==> src/rtl/jtcps1_sndcmd.sv <==
// CPS1 main-CPU sound command latches: decodes 68000 byte writes into snd_latch0/snd_latch1.
// Define JTCPS1_SNDQUEUE_EN to add a pending-command FIFO behind latch 0.
module jtcps1_sndcmd #(
   parameter int QW = 2
) (
   input  logic          rst,
   input  logic          clk,
   input  logic          snd_cs,
   input  logic          cpu_rnw,
   input  logic [1:0]    cpu_dsn,
   input  logic          cpu_a3,
   input  logic [15:0]   cpu_dout,
   input  logic          latch0_rd,
   output logic [7:0]    snd_latch0,
   output logic [7:0]    snd_latch1,
   output logic [QW-1:0] queue_lvl,
   output logic          overflow
);

   logic wr_s;
   logic wr_l_r;
   logic wr_ev_s;
   logic wr0_s;
   logic wr1_s;
   logic unused_s;

   assign wr_s    = snd_cs & ~cpu_rnw & ~cpu_dsn[0];
   assign wr_ev_s = wr_s & ~wr_l_r;
   assign wr0_s   = wr_ev_s & ~cpu_a3;
   assign wr1_s   = wr_ev_s & cpu_a3;

   // Write strobe history for edge detection
   always_ff @(posedge clk) begin
      if (rst) begin
         wr_l_r <= 1'b0;
      end else begin
         wr_l_r <= wr_s;
      end
   end

   // Latch 1 (fade byte), never queued
   always_ff @(posedge clk) begin
      if (rst) begin
         snd_latch1 <= 8'hFF;
      end else if (wr1_s) begin
         snd_latch1 <= cpu_dout[7:0];
      end else begin
         snd_latch1 <= snd_latch1;
      end
   end

`ifdef JTCPS1_SNDQUEUE_EN
   localparam int             DEPTH = 2**QW - 1;
   localparam logic [QW-1:0]  ZERO  = {QW{1'b0}};
   localparam logic [QW-1:0]  ONE   = {{(QW-1){1'b0}}, 1'b1};
   localparam logic [QW-1:0]  LAST  = QW'(DEPTH - 1);
   localparam logic [QW-1:0]  FULL  = QW'(DEPTH);

   logic [7:0]    fifo_r [DEPTH];
   logic [QW-1:0] wptr_r;
   logic [QW-1:0] rptr_r;
   logic          rd_l_r;
   logic          seen_r;
   logic          rd_ev_s;
   logic          empty_s;
   logic          full_s;
   logic          adv_s;
   logic          direct_s;
   logic          push_s;
   logic          drop_s;

   // FIFO depth need not be a power of two, so wrap explicitly
   function automatic logic [QW-1:0] next_ptr(input logic [QW-1:0] p);
      return (p == LAST) ? ZERO : p + ONE;
   endfunction

   assign rd_ev_s  = latch0_rd & ~rd_l_r;
   assign empty_s  = (queue_lvl == ZERO);
   assign full_s   = (queue_lvl == FULL);
   assign adv_s    = seen_r & ~empty_s;
   assign direct_s = wr0_s & empty_s & seen_r;
   assign push_s   = wr0_s & ~full_s & ~direct_s;
   assign drop_s   = wr0_s & full_s;
   assign unused_s = ^cpu_dout[15:8];

   // Pending command storage
   always_ff @(posedge clk) begin
      if (rst) begin
         for (int i = 0; i < DEPTH; i++) fifo_r[i] <= 8'h00;
      end else if (push_s) begin
         fifo_r[wptr_r] <= cpu_dout[7:0];
      end else begin
         fifo_r[wptr_r] <= fifo_r[wptr_r];
      end
   end

   // Latch 0 presentation, queue pointers, level, seen and overflow flags
   always_ff @(posedge clk) begin
      if (rst) begin
         snd_latch0 <= 8'hFF;
         wptr_r     <= ZERO;
         rptr_r     <= ZERO;
         queue_lvl  <= ZERO;
         rd_l_r     <= 1'b0;
         seen_r     <= 1'b1;
         overflow   <= 1'b0;
      end else begin
         rd_l_r <= latch0_rd;
         if (push_s) wptr_r <= next_ptr(wptr_r);
         if (adv_s) begin
            snd_latch0 <= fifo_r[rptr_r];
            rptr_r     <= next_ptr(rptr_r);
         end else if (direct_s) begin
            snd_latch0 <= cpu_dout[7:0];
         end
         case ({push_s, adv_s})
            2'b10:   queue_lvl <= queue_lvl + ONE;
            2'b01:   queue_lvl <= queue_lvl - ONE;
            default: queue_lvl <= queue_lvl;
         endcase
         // A read landing with an advance marks the new value as already seen
         if (rd_ev_s) begin
            seen_r <= 1'b1;
         end else if (adv_s | direct_s) begin
            seen_r <= 1'b0;
         end
         if (drop_s) overflow <= 1'b1;
      end
   end
`else
   assign unused_s  = ^{cpu_dout[15:8], latch0_rd};
   assign queue_lvl = {QW{1'b0}};
   assign overflow  = 1'b0;

   // Latch 0 overwritten by every write event
   always_ff @(posedge clk) begin
      if (rst) begin
         snd_latch0 <= 8'hFF;
      end else if (wr0_s) begin
         snd_latch0 <= cpu_dout[7:0];
      end else begin
         snd_latch0 <= snd_latch0;
      end
   end
`endif

endmodule

==> config.mk <==
export PLATFORM = asap7
export DESIGN_NAME = jtcps1_sndcmd
export DESIGN_NICKNAME = d
export VERILOG_FILES = /design/src/rtl/jtcps1_sndcmd.sv
export SDC_FILE = /design/constraint.sdc
export NUM_CORES = 1
export LEC_CHECK = 0
export ABC_AREA = 1
export BUFFER_PORTS_ARGS = -buffer_cell BUFx4_ASAP7_75t_R
export CAP_MARGIN = 20
export CORE_UTILIZATION = 35
export CORNER = WC
export CTS_BUF_LIST = BUFx4_ASAP7_75t_R
export CTS_CLUSTER_DIAMETER = 40
export DETAILED_ROUTE_END_ITERATION = 10
export GPL_TIMING_DRIVEN = 0
export PLACE_DENSITY_LB_ADDON = 0.2
export REMOVE_ABC_BUFFERS = 1
export SLEW_MARGIN = 0
export SYNTH_ARGS = -nofsm -noshare
export SYNTH_HDL_FRONTEND = slang
export SYNTH_SLANG_ARGS = --single-unit
==> constraint.sdc <==
# times in ps, capacitances in fF
create_clock -name clk -period 780 [get_ports clk]
set_clock_uncertainty 20 [all_clocks]
set_input_delay 39 -clock clk [delete_from_list [all_inputs] [get_ports clk]]
set_output_delay 39 -clock clk [all_outputs]
set_load 1 [all_outputs]
==> flow_metrics.env, run 1 <==
export IMPL_wl_m4_um=13
export IMPL_cts_buffers=3
export IMPL_h_tree_depth=1
export IMPL_wl_m2_um=83
export IMPL_hold_path_class="in2reg"
export IMPL_holdBufCountCts=8
export IMPL_worst_setup_path_start_kind="flip-flop"
export IMPL_status="completed"
export IMPL_die_area_um2=68.0
export IMPL_root_buffer="BUFx4"
export IMPL_postCtsSetupRepairBufs=0
export IMPL_critPathArrivalTime_ps=315
export IMPL_top_layer_used="M5"
export IMPL_cp_max_fo=8
export IMPL_synth_seq_cells=17
export IMPL_port_buffers=29
export IMPL_dp_hpwl_um=178
export IMPL_syn_inst=99
export IMPL_cts_resized=0
export IMPL_die_width_um=8.25
export IMPL_grt_setup_unrepaired="false"
export IMPL_grt_pass1_vias=940
export IMPL_vias=844
export IMPL_hold_ws_ps=1.74
export IMPL_wl_um=215
export IMPL_io_pins=43
export IMPL_area_growth_pct=31.0
export IMPL_start_util_pct=37.0
export IMPL_fin_setup_tns_ps=0
export IMPL_maxSlewViolCount=0
export IMPL_worst_pin_slew_ps=131
export IMPL_final_util_pct=48.5
export IMPL_crit_path_cell_trace="INVx1, NOR3x1, AOI21x1, NAND2x2"
export IMPL_relSlewSlack_pct=58.9
export IMPL_power_leakage_nw=217
export IMPL_hold_viol_final=0
export IMPL_crit_type="reg2reg"
export IMPL_grt_max_degree=18
export IMPL_syn_area_um2=13.7
export IMPL_grt_util_all_layers_pct=4.49
export IMPL_yosysWarningCount=1
export IMPL_overflow=0
export IMPL_maxCapViolations=0
export IMPL_drive_gt1_share_pct=41.8
export IMPL_crit_path_max_incr_delay_ps=77
export IMPL_dr_wl_m3_um=93
export IMPL_die_y_um=8.25
export IMPL_cp_required_ps=813
export IMPL_clk_latency_ps=71
export IMPL_cts_sinks=17
export IMPL_power_density_nw_per_um2=2480
export IMPL_post_synth_cell_area_avg_um2=0.138
export IMPL_period_share_pct=36.2
export IMPL_coreArea_um2=36.9
export IMPL_worst_r2r_setup_slack_ps=498
export IMPL_cts_tree="built"
export IMPL_crit_path_end_kind="flip-flop"
export IMPL_ant_nets=0
export IMPL_clk_pin_slew_worst_paths_ps=30
export IMPL_grt_first_pass_wirelength_um=379
export IMPL_setup_viol=0
export IMPL_cpMaxStageDelayCell="DFFHQNx1"
export IMPL_layout_min_cycle_time_ps=282
export IMPL_max_freq_ghz=3.54
export IMPL_wl_per_cell_um=1.21
export IMPL_via_per_inst=4.74
export IMPL_diodes=0
export IMPL_yosysSeqAreaShare_pct=36.3
export IMPL_drc=0
export IMPL_ctsLongestPathBuffers=2
export IMPL_drtIter0Drc=8
export IMPL_row_count=22
export IMPL_synth_cell_types=16
export IMPL_gp_congestion=0.473
export IMPL_nets=159
export IMPL_fill_cells=215
export IMPL_max_vdd_ir_drop_mv=0.735
export IMPL_drtPass1Iterations=2
## synth_stat cells
cell type / instances / share of area [%]
AOI21x1: 16 / 14
BUFx10: 1 / 1.5
BUFx12f: 2 / 3.8
BUFx2: 5 / 2.7
DFFHQNx1: 17 / 36
INVx1: 17 / 5.4
INVx2: 2 / 0.85
INVx6: 1 / 0.85
NAND2x1: 6 / 3.8
NAND2x2: 10 / 11
NAND3x2: 1 / 2.1
NOR2x1: 1 / 0.64
NOR3x1: 2 / 2.3
OAI21x1: 16 / 14
OR2x6: 1 / 1.3
TIELOx1: 1 / 0.32
## cell type report
cell class | instances | area (um^2) | share of cell area (%)
clock buffers | 4 | 0.408 | 2.28
inverters | 20 | 0.977 | 5.46
multi-input cells | 53 | 6.59 | 36.8
flip-flops and latches | 17 | 4.96 | 27.7
well taps | 44 | 1.28 | 7.17
tie cells | 3 | 0.131 | 0.733
repair buffers | 37 | 3.54 | 19.8
## logic make-up (layout without fill, tap and decap cells)
group | Yosys count | in the layout | share of synthesized area [%]
flip-flops | 17 | 17 | 36.3
buffers and inverters | 28 | 61 | 15.2
AND/OR/NAND/NOR | 21 | 21 | 20.9
AO/OA/AOI/OAI | 32 | 32 | 27.3
other | 1 | 3 | 0.320
## flip-flops by register name, indices dropped and copies added (netlist names)
register,count
snd_latch0,8
snd_latch1,8
wr_l_r,1
## power by group
part           total (mW)  leakage, nW  internal [mW]  switching (mW)
registers          0.0215         56.1         0.0212        0.000171
logic             0.00952          154        0.00421         0.00515
clock network      0.0133         6.60        0.00719         0.00611
## worst paths after layout
path,start,end,cells past startpoint
min,cpu_rnw,wr_l_r$_SDFF_PP0_,4
min reg2reg,snd_latch1[7]$_SDFFE_PP1P_,snd_latch1[7]$_SDFFE_PP1P_,3
max reg2reg,wr_l_r$_SDFF_PP0_,snd_latch0[0]$_SDFFE_PP1P_,4
max,wr_l_r$_SDFF_PP0_,snd_latch0[0]$_SDFFE_PP1P_,4
## critical path, delay by kind of cell, from the launching register on
| kind | cells | cell delay [ps] |
|---|---|---|
| DFF | 1 | 77 |
| and+or+nand+nor | 2 | 95 |
| buffers and inverters | 1 | 30 |
| AOI/OAI and AO/OA | 1 | 41 |
## cells in the final DEF, fill, tap and decap left out
cell      instances
AOI21x1          16
BUFx2             8
BUFx4            33
DFFHQNx1         17
INVx1            17
INVx2             2
INVx6             1
NAND2x1           6
NAND2x2          10
NAND3x2           1
NOR2x1            1
NOR3x1            2
OAI21x1          16
OR2x6             1
TIELOx1           3
## through the flow
stage	instance area, um^2	setup WS (ps)	std cells	power, mW
after detailed placement	16.9	471	166	0.0313
after CTS	17.9	494	178	0.0448
after global routing	17.9	486	178	0.0459
final	17.9	498	178	0.0443
after floorplan	12.7	514	93	0.0271
after global placement	16.9	474	166	0.0312
## layer usage
| metal | track usage [%] | vias to the layer above |
|---|---|---|
| M7 | 0 | - |
| M6 | 0 | 0 |
| M5 | 4.12 | 0 |
| M4 | 1.35 | 23 |
| M3 | 8.01 | 38 |
| M2 | 8.88 | 415 |
| M1 | - | 368 |
No activity file was read; power rests on OpenSTA's default activity.
==> run 2, diff against run 1 <==
- clock period: 780 -> 250 ps (I/O delays scaled with it)
==> run 2 against run 1 <==
  * The run now ends with negative setup slack unresolved
  * Global-route usage increased by 0.56 points
  * Final cell count increased by 15%
  * Sequential power increased to 3.1 times the previous value
  * Power increased to 3.3 times the previous value
  * Combinational power increased to 3.7 times the previous value
  * Cell area increased by 14%
  * Via count increased by 15%
  * Hold slack improved by 9.0 ps
  * Setup slack got worse by 510 ps
  * Die area unchanged
  * Largest cell class unchanged
  * Highest routed layer unchanged
==> flow_metrics.env, run 2 (synthesis gave the netlist of run 1 again) <==
export IMPL_row_count=22
export IMPL_pwr_share_clk_pct=29.2
export IMPL_crit_path_end_kind="flip-flop"
export IMPL_ctsLongestPathBuffers=2
export IMPL_grt_setup_unrepaired="true"
export IMPL_period_share_pct=104
export IMPL_cpMaxStageDelayCell="DFFHQNx1"
export IMPL_hold_ws_ps=10.7
export IMPL_multi_input_comb_area_um2=7.03
export IMPL_clk_latency_ps=72
export IMPL_top_regs="snd_latch0: 8 flops, snd_latch1: 8 flops, wr_l_r: 1 flops"
export IMPL_ff_latch_area_um2=4.96
export IMPL_grt_pass1_vias=1007
export IMPL_layout_min_cycle_time_ps=260
export IMPL_pre_cts_ws_ps=-35.7
export IMPL_ant_nets=0
export IMPL_hold_viol_final=0
export IMPL_cp_max_fo=8
export IMPL_crit_path_cell_trace="INVx3, NOR3x2, AOI21x1, NAND2x2"
export IMPL_drtIter0Drc=16
export IMPL_cts_tree="built"
export IMPL_critPathArrivalTime_ps=293
export IMPL_max_freq_ghz=3.85
export IMPL_cts_sinks=17
export IMPL_crit_path_max_incr_delay_ps=89
export IMPL_gp_congestion=0.473
export IMPL_final_area_um2=20.4
export IMPL_drive_gt1_share_pct=61.9
export IMPL_h_tree_depth=1
export IMPL_overflow=0
export IMPL_fin_ws_ps=-9.69
export IMPL_root_buffer="BUFx4"
export IMPL_maxCapViolations=0
export IMPL_swShare_pct=26.6
export IMPL_p_int_mw=0.105
export IMPL_final_common_cell="BUFx2"
export IMPL_maxSlewViolCount=0
export IMPL_dp_hpwl_um=178
export IMPL_max_vdd_ir_drop_mv=2.56
export IMPL_dp_cells=166
export IMPL_crit_type="reg2reg"
export IMPL_cts_buffers=3
export IMPL_drc=0
export IMPL_die_width_um=8.25
export IMPL_io_pins=43
export IMPL_relSlewSlack_pct=73.9
export IMPL_seq_power_share_pct=46.7
export IMPL_cp_required_ps=283
export IMPL_fill_cells=213
export IMPL_clk_pin_slew_worst_paths_ps=30
export IMPL_area_growth_pct=49.6
export IMPL_p_comb_share_pct=24.1
export IMPL_die_area_um2=68.0
export IMPL_final_util_pct=55.4
export IMPL_grt_util_all_layers_pct=5.05
export IMPL_worst_setup_path_start_kind="flip-flop"
export IMPL_power_density_nw_per_um2=7050
export IMPL_nets=185
export IMPL_post_dp_cell_area_um2=16.9
export IMPL_final_cells=204
export IMPL_status="finished with violations"
export IMPL_die_y_um=8.25
export IMPL_drtPass1Iterations=2
export IMPL_vias=972
export IMPL_p_sw_mw=0.0384
export IMPL_coreArea_um2=36.9
export IMPL_wl_um=245
export IMPL_final_cell_mix="BUFx2 (33), BUFx4 (29), DFFHQNx1 (17)"
export IMPL_grt_first_pass_wirelength_um=424
export IMPL_diodes=0
export IMPL_power_leakage_nw=264
export IMPL_total_power_mw=0.144
export IMPL_fin_setup_tns_ps=-80.7
export IMPL_wl_per_cell_um=1.20
export IMPL_port_buffers=29
export IMPL_grt_max_degree=18
export IMPL_violations="negative setup slack"
export IMPL_setup_viol=16
export IMPL_worst_pin_slew_ps=83.6
export IMPL_hold_path_class="in2reg"
export IMPL_via_per_inst=4.76
export IMPL_start_util_pct=37.0
-- run 2: cell count changes in the layout (fill, tap and decap cells not counted), moves of 2 or more --
cell,delta
BUFx2,+25
NOR3x2,+2
BUFx4,-4
BUFx4f,+4
INVx1,-15
NOR3x1,-2
INVx2,+14
-- run 2: critical path: cells and delay by family, from the launching register on --
family / cells / cell delay [ps]
buf+inv: 1 / 30
flops: 1 / 89
compound gates: 1 / 31
simple gates: 2 / 69
-- run 2: cell type report --
type | count | share of cell area (%)
Multi-Input combinational cell | 54 | 34.4
Timing Repair Buffer | 62 | 26.5
Sequential cell | 17 | 24.3
Tap cell | 44 | 6.28
Inverter | 20 | 5.92
Clock buffer | 4 | 2.00
Tie cell | 3 | 0.642
-- run 2: worst paths after layout --
| path | depth (start not counted) | start | end | slack, ps |
|---|---|---|---|---|
| setup / recovery | 4 | wr_l_r$_SDFF_PP0_ | snd_latch1[6]$_SDFFE_PP1P_ | -10 |
| hold reg to reg | 3 | snd_latch0[7]$_SDFFE_PP1P_ | snd_latch0[7]$_SDFFE_PP1P_ | 71 |
| setup reg to reg | 4 | wr_l_r$_SDFF_PP0_ | snd_latch1[6]$_SDFFE_PP1P_ | -10 |
| hold / removal | 4 | cpu_a3 | snd_latch0[7]$_SDFFE_PP1P_ | 11 |
-- run 2: power groups by stage --
stage	combinational [mW]	sequential, mW	clock, mW
after floorplan	0.0153	0.0691	0
after global placement	0.0278	0.0692	0
after detailed placement	0.0280	0.0692	0
after CTS	0.0331	0.0669	0.0427
after global routing	0.0367	0.0673	0.0450
final	0.0348	0.0673	0.0421
-- run 2: metal layers --
| metal | share of wire [%] | GRT usage, % | wire (um) |
|---|---|---|---|
| M7 | 0 | 0 | 0 |
| M6 | 0 | 0 | 0 |
| M5 | 10 | 4.38 | 25 |
| M4 | 7.8 | 1.60 | 19 |
| M3 | 48 | 9.33 | 117 |
| M2 | 34 | 9.76 | 83 |
-- run 2: repair_timing --
| item | 4_1_cts | 5_1_grt |
|---|---|---|
| gates resized for setup | 7 | 16 |
| setup endpoints to repair | 20 | 31 |
| setup buffers | 1 | 11 |
| gates cloned | 1 | 0 |
| hold buffers | 20 | 1 |
| endpoints found under the hold margin | 17 | 8 |
| pin swaps | 16 | 1 |
==> run 3, diff against run 2 <==
- CELL_PAD_IN_SITES_DETAIL_PLACEMENT: not set -> 0
- CELL_PAD_IN_SITES_GLOBAL_PLACEMENT: not set -> 2
- CORE_MARGIN: not set -> 2
- CORE_UTILIZATION: 35 -> 28
==> run 3 against run 2 <==
  * The run ends with negative hold slack, negative setup slack unresolved
  * Critical path depth unchanged
  * Die area is 77% higher
  * Setup slack better by 1.7 ps
  * Global-route usage decreased by 1.8 points
  * Non-clock buffer count is 3 higher
  * Core utilization is 11 points lower
  * Register-to-register slack better by 2 ps
  * Via count rose by 5.1%
  * Sequential power fell by 0.6%
  * Fmax rose by 0.66%
==> flow_metrics.env, run 3 (synthesis gave the netlist of run 1 again) <==
export IMPL_status="finished with violations"
export IMPL_violations="negative hold slack, negative setup slack"
export IMPL_clk_latency_ps=72
export IMPL_worst_r2r_setup_slack_ps=-8
export IMPL_drtIter0Drc=6
export IMPL_relSlewSlack_pct=72.5
export IMPL_worstSetupStartpoint="wr_l_r$_SDFF_PP0_"
export IMPL_critPathArrivalTime_ps=292
export IMPL_crit_type="reg2reg"
export IMPL_fin_ws_ps=-7.99
export IMPL_die_area_um2=121
export IMPL_layout_min_cycle_time_ps=258
export IMPL_drive_gt1_share_pct=55.2
export IMPL_dp_hpwl_um=221
export IMPL_worst_setup_path_start_kind="flip-flop"
export IMPL_wl_um=309
export IMPL_cts_sinks=17
export IMPL_rr_startpoint="wr_l_r$_SDFF_PP0_"
export IMPL_max_freq_ghz=3.88
export IMPL_grt_util_all_layers_pct=3.26
export IMPL_nets=188
export IMPL_start_util_pct=29.3
export IMPL_post_dp_cell_area_um2=17.1
export IMPL_fill_cells=268
export IMPL_worst_pin_slew_ps=87.9
export IMPL_dp_cells=172
export IMPL_die_y_um=11.0
export IMPL_cpMaxStageDelayCell="DFFHQNx1"
export IMPL_cts_buffers=3
export IMPL_cts_tree="built"
export IMPL_drtPass1Iterations=2
export IMPL_io_pins=43
export IMPL_dr_wl_m3_um=137
export IMPL_r2r_cells=4
export IMPL_port_buffers=29
export IMPL_grt_first_pass_wirelength_um=498
export IMPL_final_common_cell="BUFx2"
export IMPL_crit_path_cell_trace="INVx3, NOR3x2, AOI21x1, NAND2x2"
export IMPL_row_count=25
export IMPL_clk_pin_slew_worst_paths_ps=31
export IMPL_root_buffer="BUFx4"
export IMPL_crit_path_max_incr_delay_ps=88
export IMPL_via_per_inst=4.80
export IMPL_period_share_pct=103
export IMPL_wl_m2_um=121
export IMPL_vias=1022
export IMPL_ant_nets=0
export IMPL_wl_per_cell_um=1.45
export IMPL_power_leakage_nw=266
export IMPL_total_power_mw=0.145
export IMPL_diodes=0
export IMPL_cp_required_ps=284
export IMPL_maxCapViolations=0
export IMPL_overflow=0
export IMPL_maxSlewViolCount=0
export IMPL_area_growth_pct=51.6
export IMPL_max_vdd_ir_drop_mv=1.70
export IMPL_setup_viol=10
export IMPL_hold_path_class="in2reg"
export IMPL_h_tree_depth=1
export IMPL_cp_max_fo=8
export IMPL_multi_input_comb_area_um2=7.03
export IMPL_final_cells=213
export IMPL_ctsLongestPathBuffers=2
export IMPL_wl_m4_um=24
export IMPL_grt_pass1_vias=1025
export IMPL_grt_setup_unrepaired="true"
export IMPL_crit_path_end_kind="flip-flop"
export IMPL_coreArea_um2=46.7
export IMPL_die_width_um=11.0
export IMPL_final_cell_mix="BUFx2 (36), BUFx4 (26), DFFHQNx1 (17)"
export IMPL_top_regs="snd_latch0: 8 flops, snd_latch1: 8 flops, wr_l_r: 1 flops"
export IMPL_ff_latch_area_um2=4.96
export IMPL_hold_ws_ps=-15.6
export IMPL_cp_endpoint="snd_latch0[2]$_SDFFE_PP1P_"
export IMPL_grt_max_degree=18
export IMPL_power_density_nw_per_um2=7000
export IMPL_timing_rr_end="snd_latch0[2]$_SDFFE_PP1P_"
export IMPL_final_area_um2=20.7
export IMPL_hold_viol_final=16
export IMPL_gp_congestion=0.496
export IMPL_drc=0
run 3: worst max-delay path: cells and delay by family (launching register included):
kind	cells	cell delay, ps
compound gates	1	35
buf+inv	1	29
flops	1	88
simple gates	2	67
run 3: how the worst min path moves through the flow:
stage,startpoint,to,slack (ps),depth (start not counted)
floorplan,rst,wr_l_r$_SDFF_PP0_,-12,1
global placement,cpu_dout[7],snd_latch0[7]$_SDFFE_PP1P_,43,3
detailed placement,cpu_dout[7],snd_latch1[7]$_SDFFE_PP1P_,44,3
CTS,rst,snd_latch0[7]$_SDFFE_PP1P_,-16,3
global route,rst,snd_latch0[7]$_SDFFE_PP1P_,-14,3
finish,rst,snd_latch1[7]$_SDFFE_PP1P_,-16,3
run 3: cell type report:
type | instances | share of cell area [%]
multi-input combinational | 54 | 33.9
timing repair buffer | 65 | 27.5
sequential | 17 | 23.9
tap | 50 | 7.04
inverter | 20 | 5.00
clock buffer | 4 | 1.97
tie | 3 | 0.634
run 3: stage by stage:
stage / worst slack, ps / TNS [ps] / utilization, % / hold slack [ps]
3_3_place_gp: -44.1 / -612 / 36.6 / 42.8
3_5_place_dp: -44.3 / -615 / 36.6 / 43.7
2_1_floorplan: -16.3 / -217 / - / -12.2
4_1_cts: -10.6 / -81.7 / 43.2 / -16.3
5_1_grt: -16.9 / -190 / 44.4 / -14.2
6_report: -7.99 / -57.3 / 44.4 / -15.6
run 3: report_power, final:
| part | switching [mW] | total (mW) | leakage [nW] | internal [mW] |
|---|---|---|---|---|
| clock | 0.0203 | 0.0428 | 6.60 | 0.0225 |
| combinational | 0.0181 | 0.0353 | 204 | 0.0169 |
| sequential | 0.000670 | 0.0669 | 56.1 | 0.0662 |
run 3: what timing repair did:
action | 4_1_cts | 5_1_grt
setup buffers | 13 | 5
cloned | 1 | 0
gates resized for setup | 5 | 9
hold endpoints to repair | 17 | 16
hold buffers | 17 | 1
pin swaps | 4 | 0
endpoints found under the setup margin | 30 | 24
run 3: metal layers:
layer / vias to the layer above / share of wire [%] / track usage [%]
M1: 425 / - / -
M6: 0 / 0 / 0
M7: - / 0 / 0
M5: 0 / 8.1 / 2.06
M2: 529 / 39 / 6.67
M4: 23 / 7.8 / 1.31
M3: 45 / 44 / 5.96
